===== src/rtl/hanoi_tower_engine.sv =====
// Towers of Hanoi move engine: P pegs, N discs. Each cycle it judges one
// move request against the current peg state, then applies it (ack) or
// rejects it (nak). It also keeps a saturating count of accepted moves.
module hanoi_tower_engine #(
    parameter int unsigned N            = 5,
    parameter int unsigned P            = 3,
    parameter int unsigned W            = 4,
    parameter int unsigned PW           = 3,
    parameter int unsigned TARGET       = 1,
    parameter int unsigned MCW          = 16,
    parameter bit          LOCK_ON_DONE = 1'b1
) (
    input  logic           clock,
    input  logic           reset,
    input  logic           move_valid,
    input  logic [PW-1:0]  from,
    input  logic [PW-1:0]  to,
    input  logic [PW-1:0]  q_peg,
    output logic [W-1:0]   q_height,
    output logic [W-1:0]   q_top,
    output logic           move_ack,
    output logic           move_nak,
    output logic [2:0]     err_code,
    output logic [MCW-1:0] move_count,
    output logic           done
);

    localparam logic [PW:0] PegCount = (PW+1)'(P);

    // Slot 0 is the bottom of each peg; 0 marks an empty slot.
    logic [W-1:0] stack_q  [P][N];
    logic [W-1:0] height_q [P];

    logic [W-1:0] h_from, t_from, h_to, t_to;
    logic [2:0]   code;
    logic         legal;

    assign done = (height_q[TARGET] == W'(N));

    // Look up height and top disc for the source, destination and query pegs.
    always_comb begin
        h_from   = '0;
        t_from   = '0;
        h_to     = '0;
        t_to     = '0;
        q_height = '0;
        q_top    = '0;
        for (int p = 0; p < P; p++) begin
            if (from == PW'(p)) begin
                h_from = height_q[p];
                for (int i = 0; i < N; i++) begin
                    if (height_q[p] == W'(i + 1)) t_from = stack_q[p][i];
                end
            end
            if (to == PW'(p)) begin
                h_to = height_q[p];
                for (int i = 0; i < N; i++) begin
                    if (height_q[p] == W'(i + 1)) t_to = stack_q[p][i];
                end
            end
            if (q_peg == PW'(p)) begin
                q_height = height_q[p];
                for (int i = 0; i < N; i++) begin
                    if (height_q[p] == W'(i + 1)) q_top = stack_q[p][i];
                end
            end
        end
    end

    // Legality checks; the first failing one supplies the error code.
    always_comb begin
        code = 3'd0;
        if (({1'b0, from} >= PegCount) || ({1'b0, to} >= PegCount)) begin
            code = 3'd1;
        end else if (from == to) begin
            code = 3'd2;
        end else if (LOCK_ON_DONE && done) begin
            code = 3'd5;
        end else if (h_from == '0) begin
            code = 3'd3;
        end else if ((h_to != '0) && (t_from > t_to)) begin
            code = 3'd4;
        end
        legal = (code == 3'd0);
    end

    // Peg state, response pulses, error code and move counter.
    always_ff @(posedge clock or posedge reset) begin
        if (reset) begin
            for (int p = 0; p < P; p++) begin
                height_q[p] <= (p == 0) ? W'(N) : '0;
                for (int i = 0; i < N; i++) begin
                    stack_q[p][i] <= (p == 0) ? W'(N - i) : '0;
                end
            end
            move_ack   <= 1'b0;
            move_nak   <= 1'b0;
            err_code   <= 3'd0;
            move_count <= '0;
        end else begin
            move_ack <= move_valid && legal;
            move_nak <= move_valid && !legal;
            if (move_valid) begin
                err_code <= code;
                if (legal) begin
                    for (int p = 0; p < P; p++) begin
                        if (to == PW'(p)) height_q[p] <= height_q[p] + W'(1);
                        if (from == PW'(p)) height_q[p] <= height_q[p] - W'(1);
                        for (int i = 0; i < N; i++) begin
                            if ((to == PW'(p)) && (h_to == W'(i))) begin
                                stack_q[p][i] <= t_from;
                            end
                            if ((from == PW'(p)) && (h_from == W'(i + 1))) begin
                                stack_q[p][i] <= '0;
                            end
                        end
                    end
                    if (move_count != '1) move_count <= move_count + MCW'(1);
                end
            end
        end
    end

    // Structural invariants of the puzzle state.
    int   height_sum;
    logic order_ok;
    logic clear_ok;

    // Gather invariant terms over every peg.
    always_comb begin
        height_sum = 0;
        order_ok   = 1'b1;
        clear_ok   = 1'b1;
        for (int p = 0; p < P; p++) begin
            height_sum = height_sum + int'(height_q[p]);
            for (int i = 0; i < N; i++) begin
                if ((W'(i) >= height_q[p]) && (stack_q[p][i] != '0)) clear_ok = 1'b0;
            end
            for (int i = 1; i < N; i++) begin
                if ((W'(i) < height_q[p]) && (stack_q[p][i] >= stack_q[p][i-1])) begin
                    order_ok = 1'b0;
                end
            end
        end
    end

    // Check the invariants on every clock edge outside reset.
    always @(posedge clock) begin
        if (!reset) begin
            assert (height_sum == int'(N));
            assert (order_ok);
            assert (clear_ok);
            assert (!(move_ack && move_nak));
        end
    end

endmodule


===== config.mk =====
export PLATFORM = ihp-sg13g2
export DESIGN_NAME = hanoi_tower_engine
export DESIGN_NICKNAME = d
export VERILOG_FILES = /design/src/rtl/hanoi_tower_engine.sv
export SDC_FILE = /design/constraint.sdc
export NUM_CORES = 1
export LEC_CHECK = 0
export ABC_AREA = 0
export BUFFER_PORTS_ARGS = -buffer_cell sg13g2_buf_2
export CAP_MARGIN = 25
export CELL_PAD_IN_SITES_DETAIL_PLACEMENT = 1
export CELL_PAD_IN_SITES_GLOBAL_PLACEMENT = 2
export CORE_ASPECT_RATIO = 0.5
export CORE_MARGIN = 22
export CORE_UTILIZATION = 43
export CTS_CLUSTER_DIAMETER = 150
export DETAILED_ROUTE_END_ITERATION = 16
export PLACE_DENSITY_LB_ADDON = 0.1
export SETUP_SLACK_MARGIN = 0.1
export SLEW_MARGIN = 0
export SYNTH_ARGS = -nofsm -noshare
export SYNTH_HDL_FRONTEND = slang
export SYNTH_SLANG_ARGS = --single-unit

===== constraint.sdc =====
create_clock -name clock -period 4.8 [get_ports clock]
set_input_delay 0.72 -clock clock [delete_from_list [all_inputs] [get_ports clock]]
set_output_delay 0.72 -clock clock [all_outputs]
set_load 0.005 [all_outputs]

==> impl_results.md, run 1 <==
* Status: finished, violations left
* Failing checks: max-fanout violations
* Die area at 43860 um2
* Synth cell count leaders: dfrbpq_1 (93), inv_1 (74), a21oi_1 (69)
* Sequential fraction of the synthesis area at 39.72%
* HP Class: reg2reg
* Slew Viols, Final at 0
* Fin worst setup slack at 1.312 ns
* Die H at 159.5 um
* Detailed Place HPWL at 22350 um
* CTS buffer count at 17
* Max Cap Viol at 0
* Initial antenna violation count at 0
* Max frequency at 286.7 MHz
* Syn Nets at 813
* Crit Path Class: reg2reg
* Setup Viol. Count Final at 0
* FP Rows at 30
* Routed wire length on Metal4 at 465 um
* Maximum vdd drop at 1.865 mV
* CTS Hold Bufs at 0
* Final core occ at 46.76%
* Vias at 5675
* Vias per cell at 6.661
* Remaining DRCs at 0
* # H-tree levels at 4
* WL final at 28370 um
* WL per Instance at 33.30 um
* Worst hold margin at 0.2834 ns
* CTS tree: done
* Largest net degree at the start of global routing at 17
* Diodes inserted at 0
* Critical Path Fanout Max at 8
* #FFs+latches synth at 93
* Leakage power at 860.7 nW
* Rel. slew slack at 75.39%
* Post-Syn Area at 11470 um2
* WP data arrival at 3.67 ns
* Power per Cell Area at 188.6 nW/um2
* Distinct cells, synth at 36
* GP Congestion at 0.4938
* Crit start category: flop
* Post-CTS Setup Bufs at 0
* Syn avg cell area at 14.32 um2
* Req. time, crit path at 4.98 ns
* # resized after CTS at 0
* Main area contributors after synthesis: dfrbpq_1 (40%), a21o_1 (6.2%), a21oi_1 (5.5%)
* Post-route minimum period at 3.488 ns
* Count leader, synth: dfrbpq_1
* Worst-path clk slew at 0.03 ns
* Port buffer count at 41
* Synth-to-layout area growth at 6.706%
* RSZ-0062 raised after global routing: no
* Vias in the first global route at 6085
* Clock skew at 0.004418 ns
* Detail Route Antenna Nets at 0
* Final nets at 863
* Max-fanout violation count at 1
* Placeable Area at 26180 um2
* Synth area leader: dfrbpq_1
* DRT Metal2 WL at 13750 um
* Slew of the pin with the lowest slew margin at 0.6172 ns
* First-pass GRT wire length at 43630 um
* CTS max path bufs at 2
* Worst slack, placed at 1.266 ns
* GRT Total Usage at 8.588%
* Worst-Skew Late Latency at 0.30 ns
* Tap Cells at 0
* CTS sink count at 93
* Root Buffer: buf_8
* Cells after synthesis at 801
* Synth Flop Type: dfrbpq_1
* Worst Setup End Kind: flop
* Final Hold Fails at 0
* DIE WIDTH at 275 um
* Period utilization at 72.66%
* Synth top area share at 39.72%
* Post-Route Setup TNS at 0 ns
* Global route overflow at 0
* Ports at 42
* DR iter-0 viols at 286
* Yosys warns at 1
* Pre-Repair DR Iteration Count at 4
* Share of post-route cells with drive strength above 1 at 8.099%
* Metal3 WL at 14130 um
* Initial Util at 43.82%
[worst max-delay path: stages, from the launching register on]
cell and delay [ns]:
dfrbpq_1 0.21, buf_1 0.25, mux2_1 0.22, nand3b_1 0.06
nand3_1 0.28, a221oi_1 0.51, nand2b_1 0.18, o21ai_1 0.06
or4_1 0.28, a21oi_2 0.11, buf_1 0.17, buf_1 0.19
buf_1 0.17, buf_1 0.18, buf_1 0.19, and2_1 0.15
mux2_1 0.16
[routing by layer]
metal   vias to the layer above  part of all wire (%)  global-route usage, %
Metal1                     2872                     -                      -
Metal2                     2720                    48                  19.24
Metal3                       78                    50                  15.47
Metal4                        5                   1.6                      0
Metal5                        -                  0.11                      0
[report_power, final]
group | switching [W] | internal [W] | total [W]
registers | 0.0000353 | 0.00106 | 0.00109
clock network | 0.000252 | 0.000500 | 0.000753
logic | 0.000295 | 0.000165 | 0.000460
[placed cells by master (no fill, tap or decap), types with 5 or more instances in the layout]
| cell | n |
|---|---|
| dfrbpq_1 | 93 |
| inv_1 | 77 |
| a21oi_1 | 69 |
| buf_1 | 63 |
| o21ai_1 | 58 |
| a21o_1 | 56 |
| nand2_1 | 51 |
| nand3_1 | 44 |
| nor2_1 | 43 |
| and2_1 | 41 |
| buf_2 | 41 |
| a22oi_1 | 26 |
| xnor2_1 | 26 |
| nor3_1 | 23 |
| nor2b_1 | 20 |
| mux2_1 | 19 |
| or2_1 | 18 |
| buf_16 | 16 |
| nand2b_1 | 15 |
| a221oi_1 | 12 |
| nand4_1 | 7 |
| nand3b_1 | 7 |
| nor4_1 | 5 |
[worst paths after layout]
path / from / endpoint / slack, ns / depth (start not counted)
max: height_q[0] / move_count[14] / 1.31 / 16
min: stack_q[45] / stack_q[45] / 0.28 / 2
max reg2reg: height_q[0] / move_count[14] / 1.31 / 16
min reg2reg: stack_q[45] / stack_q[45] / 0.28 / 2
max in group asynchronous: reset / height_q[7] / 3.06 / 6
min in group asynchronous: reset / move_count[3] / 0.70 / 2
[state kept, by name, summed over array words and instances, names as in the netlist]
name,count
move_count,16
err_code,3
stack_q,60
move_nak,1
move_ack,1
height_q,12
[cell type report]
type                            instances  area (um2)
Clock buffer                           17       749.3
Clock inverter                          3       16.33
Sequential cell                        93        4556
Multi-Input combinational cell        560        5681
Inverter                               75       410.1
Fill cell                            1832       13940
Timing Repair Buffer                  104       829.2
[per-stage QoR]
stage	power, W	std cells	cell area [um2]
floorplan	0.001422	801	11470
global placement	0.001557	832	11480
detailed placement	0.001558	832	11480
CTS	0.002318	852	12240
global route	0.002397	852	12240
finish	0.002309	852	12240
[cell families after synthesis]
family          synth area share (%)
simple gates                   22.87
compound gates                 20.35
buf+inv                        10.77
flops                          39.72
xor+xnor                       3.290
mux                            3.005
Power figures use the tool's default switching activity.
==> run 2, diff against run 1 <==
- CORE_UTILIZATION: 43 -> 36
- clock period: 4.8 -> 3.1 ns (I/O delays scaled with it)
==> impl_results.md, run 2 (synthesis gave the netlist of run 1 again) <==
* Tap Cells at 0 (unchanged)
* Max-fanout violation count at 1 (unchanged)
* CP max-delay cell: dfrbpq_1
* NetSw at 0.0008917 W (+53%)
* HP Class: reg2reg
* CP peak stage delay at 0.29 ns (-0.22 ns)
* Final Hold Fails at 0 (unchanged)
* Share of post-route cells with drive strength above 1 at 9.436% (+1.3 points)
* WL final at 28970 um (+2.1%)
* Vias in the first global route at 6158 (+1.2%)
* Worst hold margin at 0.2839 ns (+0.0005160 ns)
* Part of the power in combinational logic at 20.3% (+0.4 points)
* First-pass GRT wire length at 44070 um (+1.0%)
* Final nets at 880 (+2.0%)
* Largest regs: stack_q (60), move_count (16), height_q (12)
* CTS max path bufs at 2 (unchanged)
* WP data arrival at 2.87 ns (-0.80 ns)
* Synth-to-layout area growth at 8.208%
* Detailed Place HPWL at 23490 um (+5.1%)
* Req. time, crit path at 3.28 ns (-1.70 ns)
* Max Cap Viol at 0 (unchanged)
* Largest register FFs at 60 (unchanged)
* Vias at 5662 (-0.23%)
* Clock skew at 0.005046 ns (+0.0006281 ns)
* GRT Total Usage at 7.675% (-0.91 points)
* Critical Path Fanout Max at 8 (unchanged)
* Largest net degree at the start of global routing at 17 (unchanged)
* FP Rows at 33 (+10%)
* Failing checks: max-fanout violations
* CTS Hold Bufs at 0 (unchanged)
* Most frequent CP cell: buf_1
* Final core occ at 39.49% (-7.3 points)
* CTS buffer count at 17 (unchanged)
* Detail Route Antenna Nets at 0 (unchanged)
* Initial antenna violation count at 0 (unchanged)
* Diodes inserted at 0 (unchanged)
* DR iter-0 viols at 228 (-20%)
* Total power at 0.003578 W (+55%)
* Period utilization at 86.76% (+14 points)
* Vias per cell at 6.516 (-2.2%)
* Setup Viol. Count Final at 0 (unchanged)
* RSZ-0062 raised after global routing: no
* Rel. slew slack at 81.09% (+5.7 points)
* WL per Instance at 33.34 um (+0.11%)
* DIE WIDTH at 296.5 um (+7.8%)
* # resized after CTS at 0 (unchanged)
* Leakage power at 1177 nW (+37%)
* Dpl cells at 848 (+1.9%)
* GP Congestion at 0.4841 (-2.0%)
* Placeable Area at 31430 um2 (+20%)
* Most frequent cells in the layout: dfrbpq_1 (93), inv_1 (77), a21oi_1 (69), buf_1 (67), o21ai_1 (58)
* # H-tree levels at 4 (unchanged)
* CTS sink count at 93 (unchanged)
* Post-CTS Setup Bufs at 0 (unchanged)
* Crit Path Class: reg2reg
* P_int at 0.002685 W (+56%)
* Root Buffer: buf_8
* CP delay by family, top: buffers and inverters
* Sequential share of power at 47.5% (about the same)
* Crit-path cells: buf_2, buf_1, nor4_2, nor2_1, a221oi_1, nand2b_1, o21ai_1, or4_1, a21oi_2, buf_2, buf_1, buf_1, nand3_1, xnor2_1
* Sw Ratio at 24.92% (-0.31 points)
* WP buf/inv at 5 (-1)
* Fillers at 2251 (+23%)
* Post-Route Setup TNS at 0 ns (unchanged)
* Area of the multi-input gates at 5681 um2 (unchanged)
* Worst-Skew Late Latency at 0.30 ns (about the same)
* Largest Register: stack_q
* Die area at 50470 um2 (+15%)
* Slew Viols, Final at 0 (unchanged)
* Remaining DRCs at 0 (unchanged)
* Status: finished, violations left
* Worst-path clk slew at 0.03 ns (about the same)
* Slew of the pin with the lowest slew margin at 0.4741 ns (-0.1431 ns)
* Pre-Repair DR Iteration Count at 5 (+1)
* Finished Layout Cells at 869 (+2.0%)
* Max frequency at 371.8 MHz (+30%)
* Storage element area at 4556 um2 (unchanged)
* Die H at 170.2 um (+6.7%)
* Most common cell after layout, fill and taps aside: dfrbpq_1
* Power per Cell Area at 288.2 nW/um2 (+53%)
* Crit start category: flop
* Worst Setup End Kind: flop
* Ports at 42 (unchanged)
* CTS tree: done
* Global route overflow at 0 (unchanged)
* Port buffer count at 41 (unchanged)
* Maximum vdd drop at 2.940 mV (+58%)
* Post-route minimum period at 2.690 ns (-0.7982 ns)
* Clock share of power at 32.3% (-0.3 points)
* Initial Util at 36.50% (-7.3 points)
-- run 2: cell count changes in the layout (fill, tap and decap cells not counted), sizes merged --
cell	previous run	this run
buf	121	138
-- run 2: path summary, 6_finish.rpt --
check                                  to   startpoint  slack [ns]  cells after the start
setup / recovery           move_count[10]  height_q[5]        0.41                     14
hold / removal                stack_q[45]  stack_q[45]        0.28                      2
setup reg to reg           move_count[10]  height_q[5]        0.41                     14
hold reg to reg               stack_q[45]  stack_q[45]        0.28                      2
max in group asynchronous     stack_q[46]        reset        1.90                      5
min in group asynchronous   move_count[5]        reset        0.48                      2
-- run 2: power by group through the flow --
stage / sequential (W) / combinational (W) / clock [W]
after CTS: 0.00170 / 0.000727 / 0.00118
after detailed placement: 0.00171 / 0.000722 / 0
final: 0.00170 / 0.000726 / 0.00115
after global routing: 0.00171 / 0.000804 / 0.00122
after global placement: 0.00171 / 0.000720 / 0
after floorplan: 0.00168 / 0.000522 / 0
-- run 2: final cells by class --
cell class	count	area share (%)
multi-input combinational	560	45.76
sequential	93	36.70
timing repair buffer	121	8.068
clock buffer	17	6.036
inverter	75	3.303
clock inverter	3	0.1315
-- run 2: per-layer routing --
| metal | wire [um] | track usage, % | up-vias |
|---|---|---|---|
| Metal5 | 0 | 0 | - |
| Metal4 | 166 | 0 | 0 |
| Metal3 | 14820 | 14.06 | 44 |
| Metal2 | 13990 | 16.92 | 2698 |
| Metal1 | - | - | 2920 |
-- run 2: tightest hold or removal path: stages (launching register included) --
cell,delay (ns)
dfrbpq_1,0.18
a21oi_1,0.05
a21oi_1,0.03
-- run 2: metrics by stage --
step	setup slack, ns	cell area (um2)
2_1_floorplan	0.8223	11470
3_3_place_gp	0.4346	11640
3_5_place_dp	0.3400	11640
4_1_cts	0.2705	12410
5_1_grt	0.1171	12410
6_report	0.4104	12410
==> run 3, diff against run 2 <==
- CTS_BUF_LIST: unset -> sg13g2_buf_16
- CTS_CLUSTER_SIZE: unset -> 4
==> impl_results.md, run 3 (synthesis gave the netlist of run 1 again) <==
* Status: finished, violations left
* Failing checks: max-fanout violations
* Root Buffer: buf_16
* CTS Hold Bufs at 0 (unchanged)
* DR iter-0 viols at 228 (unchanged)
* Part of the power in combinational logic at 20.2% (about the same)
* Largest net degree at the start of global routing at 17 (unchanged)
* Clock share of power at 32.6% (+0.3 points)
* Initial Util at 36.50% (unchanged)
* # H-tree levels at 4 (unchanged)
* Vias in the first global route at 6150 (-0.13%)
* Post-CTS Setup Bufs at 0 (unchanged)
* P_int at 0.002703 W (+0.68%)
* WL per Instance at 33.40 um (+0.19%)
* Initial antenna violation count at 0 (unchanged)
* RSZ-0062 raised after global routing: no
* CTS max path bufs at 2 (unchanged)
* Max-fanout violation count at 1 (unchanged)
* WL final at 28990 um (about the same)
* NetSw at 0.0008978 W (+0.68%)
* CTS sink count at 93 (unchanged)
* Die H at 170.2 um (unchanged)
* Crit Path Class: reg2out
* GRT Total Usage at 7.677% (about the same)
* Power per Cell Area at 289.8 nW/um2 (+0.56%)
* Worst hold margin at 0.2830 ns (-0.0009240 ns)
* Leakage power at 1176 nW (about the same)
* CTS buffer count at 17 (unchanged)
* Max frequency at 358.4 MHz (-3.6%)
* Share of post-route cells with drive strength above 1 at 9.447% (+0.011 points)
* Ports at 42 (unchanged)
* Vias per cell at 6.510 (about the same)
* FP Rows at 33 (unchanged)
* Setup Viol. Count Final at 0 (unchanged)
* # resized after CTS at 0 (unchanged)
* WP data arrival at 2.32 ns (-0.55 ns)
* HP Class: reg2reg
* Detailed Place HPWL at 23490 um (unchanged)
* Worst Setup End Kind: output port
* DRT Metal2 WL at 14020 um (+0.27%)
* Post-route minimum period at 2.790 ns (+0.1003 ns)
* Remaining DRCs at 0 (unchanged)
* Max Cap Viol at 0 (unchanged)
* Final core occ at 39.54% (+0.046 points)
* Vias at 5651 (-0.19%)
* Largest register FFs at 60 (unchanged)
* Req. time, crit path at 2.63 ns (-0.65 ns)
* Crit start category: flop
* Rel. slew slack at 79.46% (-1.6 points)
* Port buffer count at 41 (unchanged)
* Most common cell after layout, fill and taps aside: dfrbpq_1
* Clock skew at 0.007001 ns (+0.001955 ns)
* Tap Cells at 0 (unchanged)
* Global route overflow at 0 (unchanged)
* Largest Register: stack_q
* Sequential share of power at 47.2% (-0.3 points)
* First-pass GRT wire length at 44050 um (about the same)
* Pre-Repair DR Iteration Count at 4 (-1)
* Detail Route Antenna Nets at 0 (unchanged)
* GP Congestion at 0.4841 (unchanged)
* Final Hold Fails at 0 (unchanged)
* Post-Route Setup TNS at 0 ns (unchanged)
* CTS tree: done
* Slew Viols, Final at 0 (unchanged)
* Total power at 0.003602 W (+0.68%)
* Worst-Skew Late Latency at 0.22 ns (-0.08 ns)
* Sw Ratio at 24.93% (about the same)
* Slew of the pin with the lowest slew margin at 0.5150 ns (+0.04095 ns)
* Final nets at 879 (-0.11%)
* Critical Path Fanout Max at 8 (unchanged)
* Worst-path clk slew at 0.03 ns (about the same)
* Maximum vdd drop at 3.090 mV (+5.1%)
* Largest regs: stack_q (60), move_count (16), height_q (12)
* Placeable Area at 31430 um2 (unchanged)
* Diodes inserted at 0 (unchanged)
* Routed wire length on Metal4 at 136 um (-18%)
* Metal3 WL at 14810 um (about the same)
* Die area at 50470 um2 (unchanged)
* Period utilization at 90.00% (+3.2 points)
* Most frequent cells in the layout: dfrbpq_1 (93), inv_1 (77), a21oi_1 (69), buf_1 (66), o21ai_1 (58)
* Synth-to-layout area growth at 8.334%
* DIE WIDTH at 296.5 um (unchanged)
==> run 3: cell count changes in the layout (fill, tap and decap cells not counted) <==
cell,before,now
buf_1,67,66
buf_16,16,17
buf_8,2,1
==> run 3: metrics by stage <==
step | cells | setup WS, ns | instance area [um2]
final | 868 | 0.3101 | 12430
after global routing | 868 | 0.1102 | 12430
after CTS | 868 | 0.3531 | 12430
after detailed placement | 848 | 0.3400 | 11640
after global placement | 848 | 0.4346 | 11640
after floorplan | 801 | 0.8223 | 11470
==> run 3: power by group through the flow <==
| stage | Combinational, W | Clock (W) | Sequential (W) |
|---|---|---|---|
| 6_report | 0.000729 | 0.00117 | 0.00170 |
| 5_1_grt | 0.000802 | 0.00124 | 0.00171 |
| 4_1_cts | 0.000726 | 0.00119 | 0.00170 |
| 3_5_place_dp | 0.000722 | 0 | 0.00171 |
| 3_3_place_gp | 0.000720 | 0 | 0.00171 |
| 2_1_floorplan | 0.000522 | 0 | 0.00168 |
==> run 3: layout make-up <==
cell class              instances  area [um2]
fillers                      2251       19010
multi-input cells             560        5681
inverters                      75       410.1
flip-flops and latches         93        4556
clock buffers                  17       771.1
repair buffers                120       994.3
clock inverters                 3       16.33
==> run 3: layer usage <==
layer   global-route usage (%)  up-vias  share of wire (%)
Metal2                   16.88     2689                 48
Metal1                       -     2916                  -
Metal5                       0        -              0.079
Metal3                   14.10       42                 51
Metal4                       0        4               0.47
==> run 3: final timing paths <==
kind,startpoint,cells past startpoint,to,slack [ns]
max in group asynchronous,reset,5,move_count[13],1.81
max,height_q[9],13,q_top[2],0.31
min,stack_q[45],2,stack_q[45],0.28
min in group asynchronous,reset,2,move_count[5],0.56
min reg2reg,stack_q[45],2,stack_q[45],0.28
max reg2reg,height_q[9],15,move_count[10],0.36
==> run 3: critical path, cell delays in order, from the launching register on <==
cell and delay (ns):
dfrbpq_1 0.23, buf_2 0.16, buf_1 0.16, and2_1 0.14
a22oi_1 0.07, a221oi_1 0.42, buf_1 0.20, nand2_1 0.10
o21ai_1 0.12, a21oi_1 0.09, o21ai_1 0.16, a22oi_1 0.10
nor2_1 0.07, buf_2 0.09
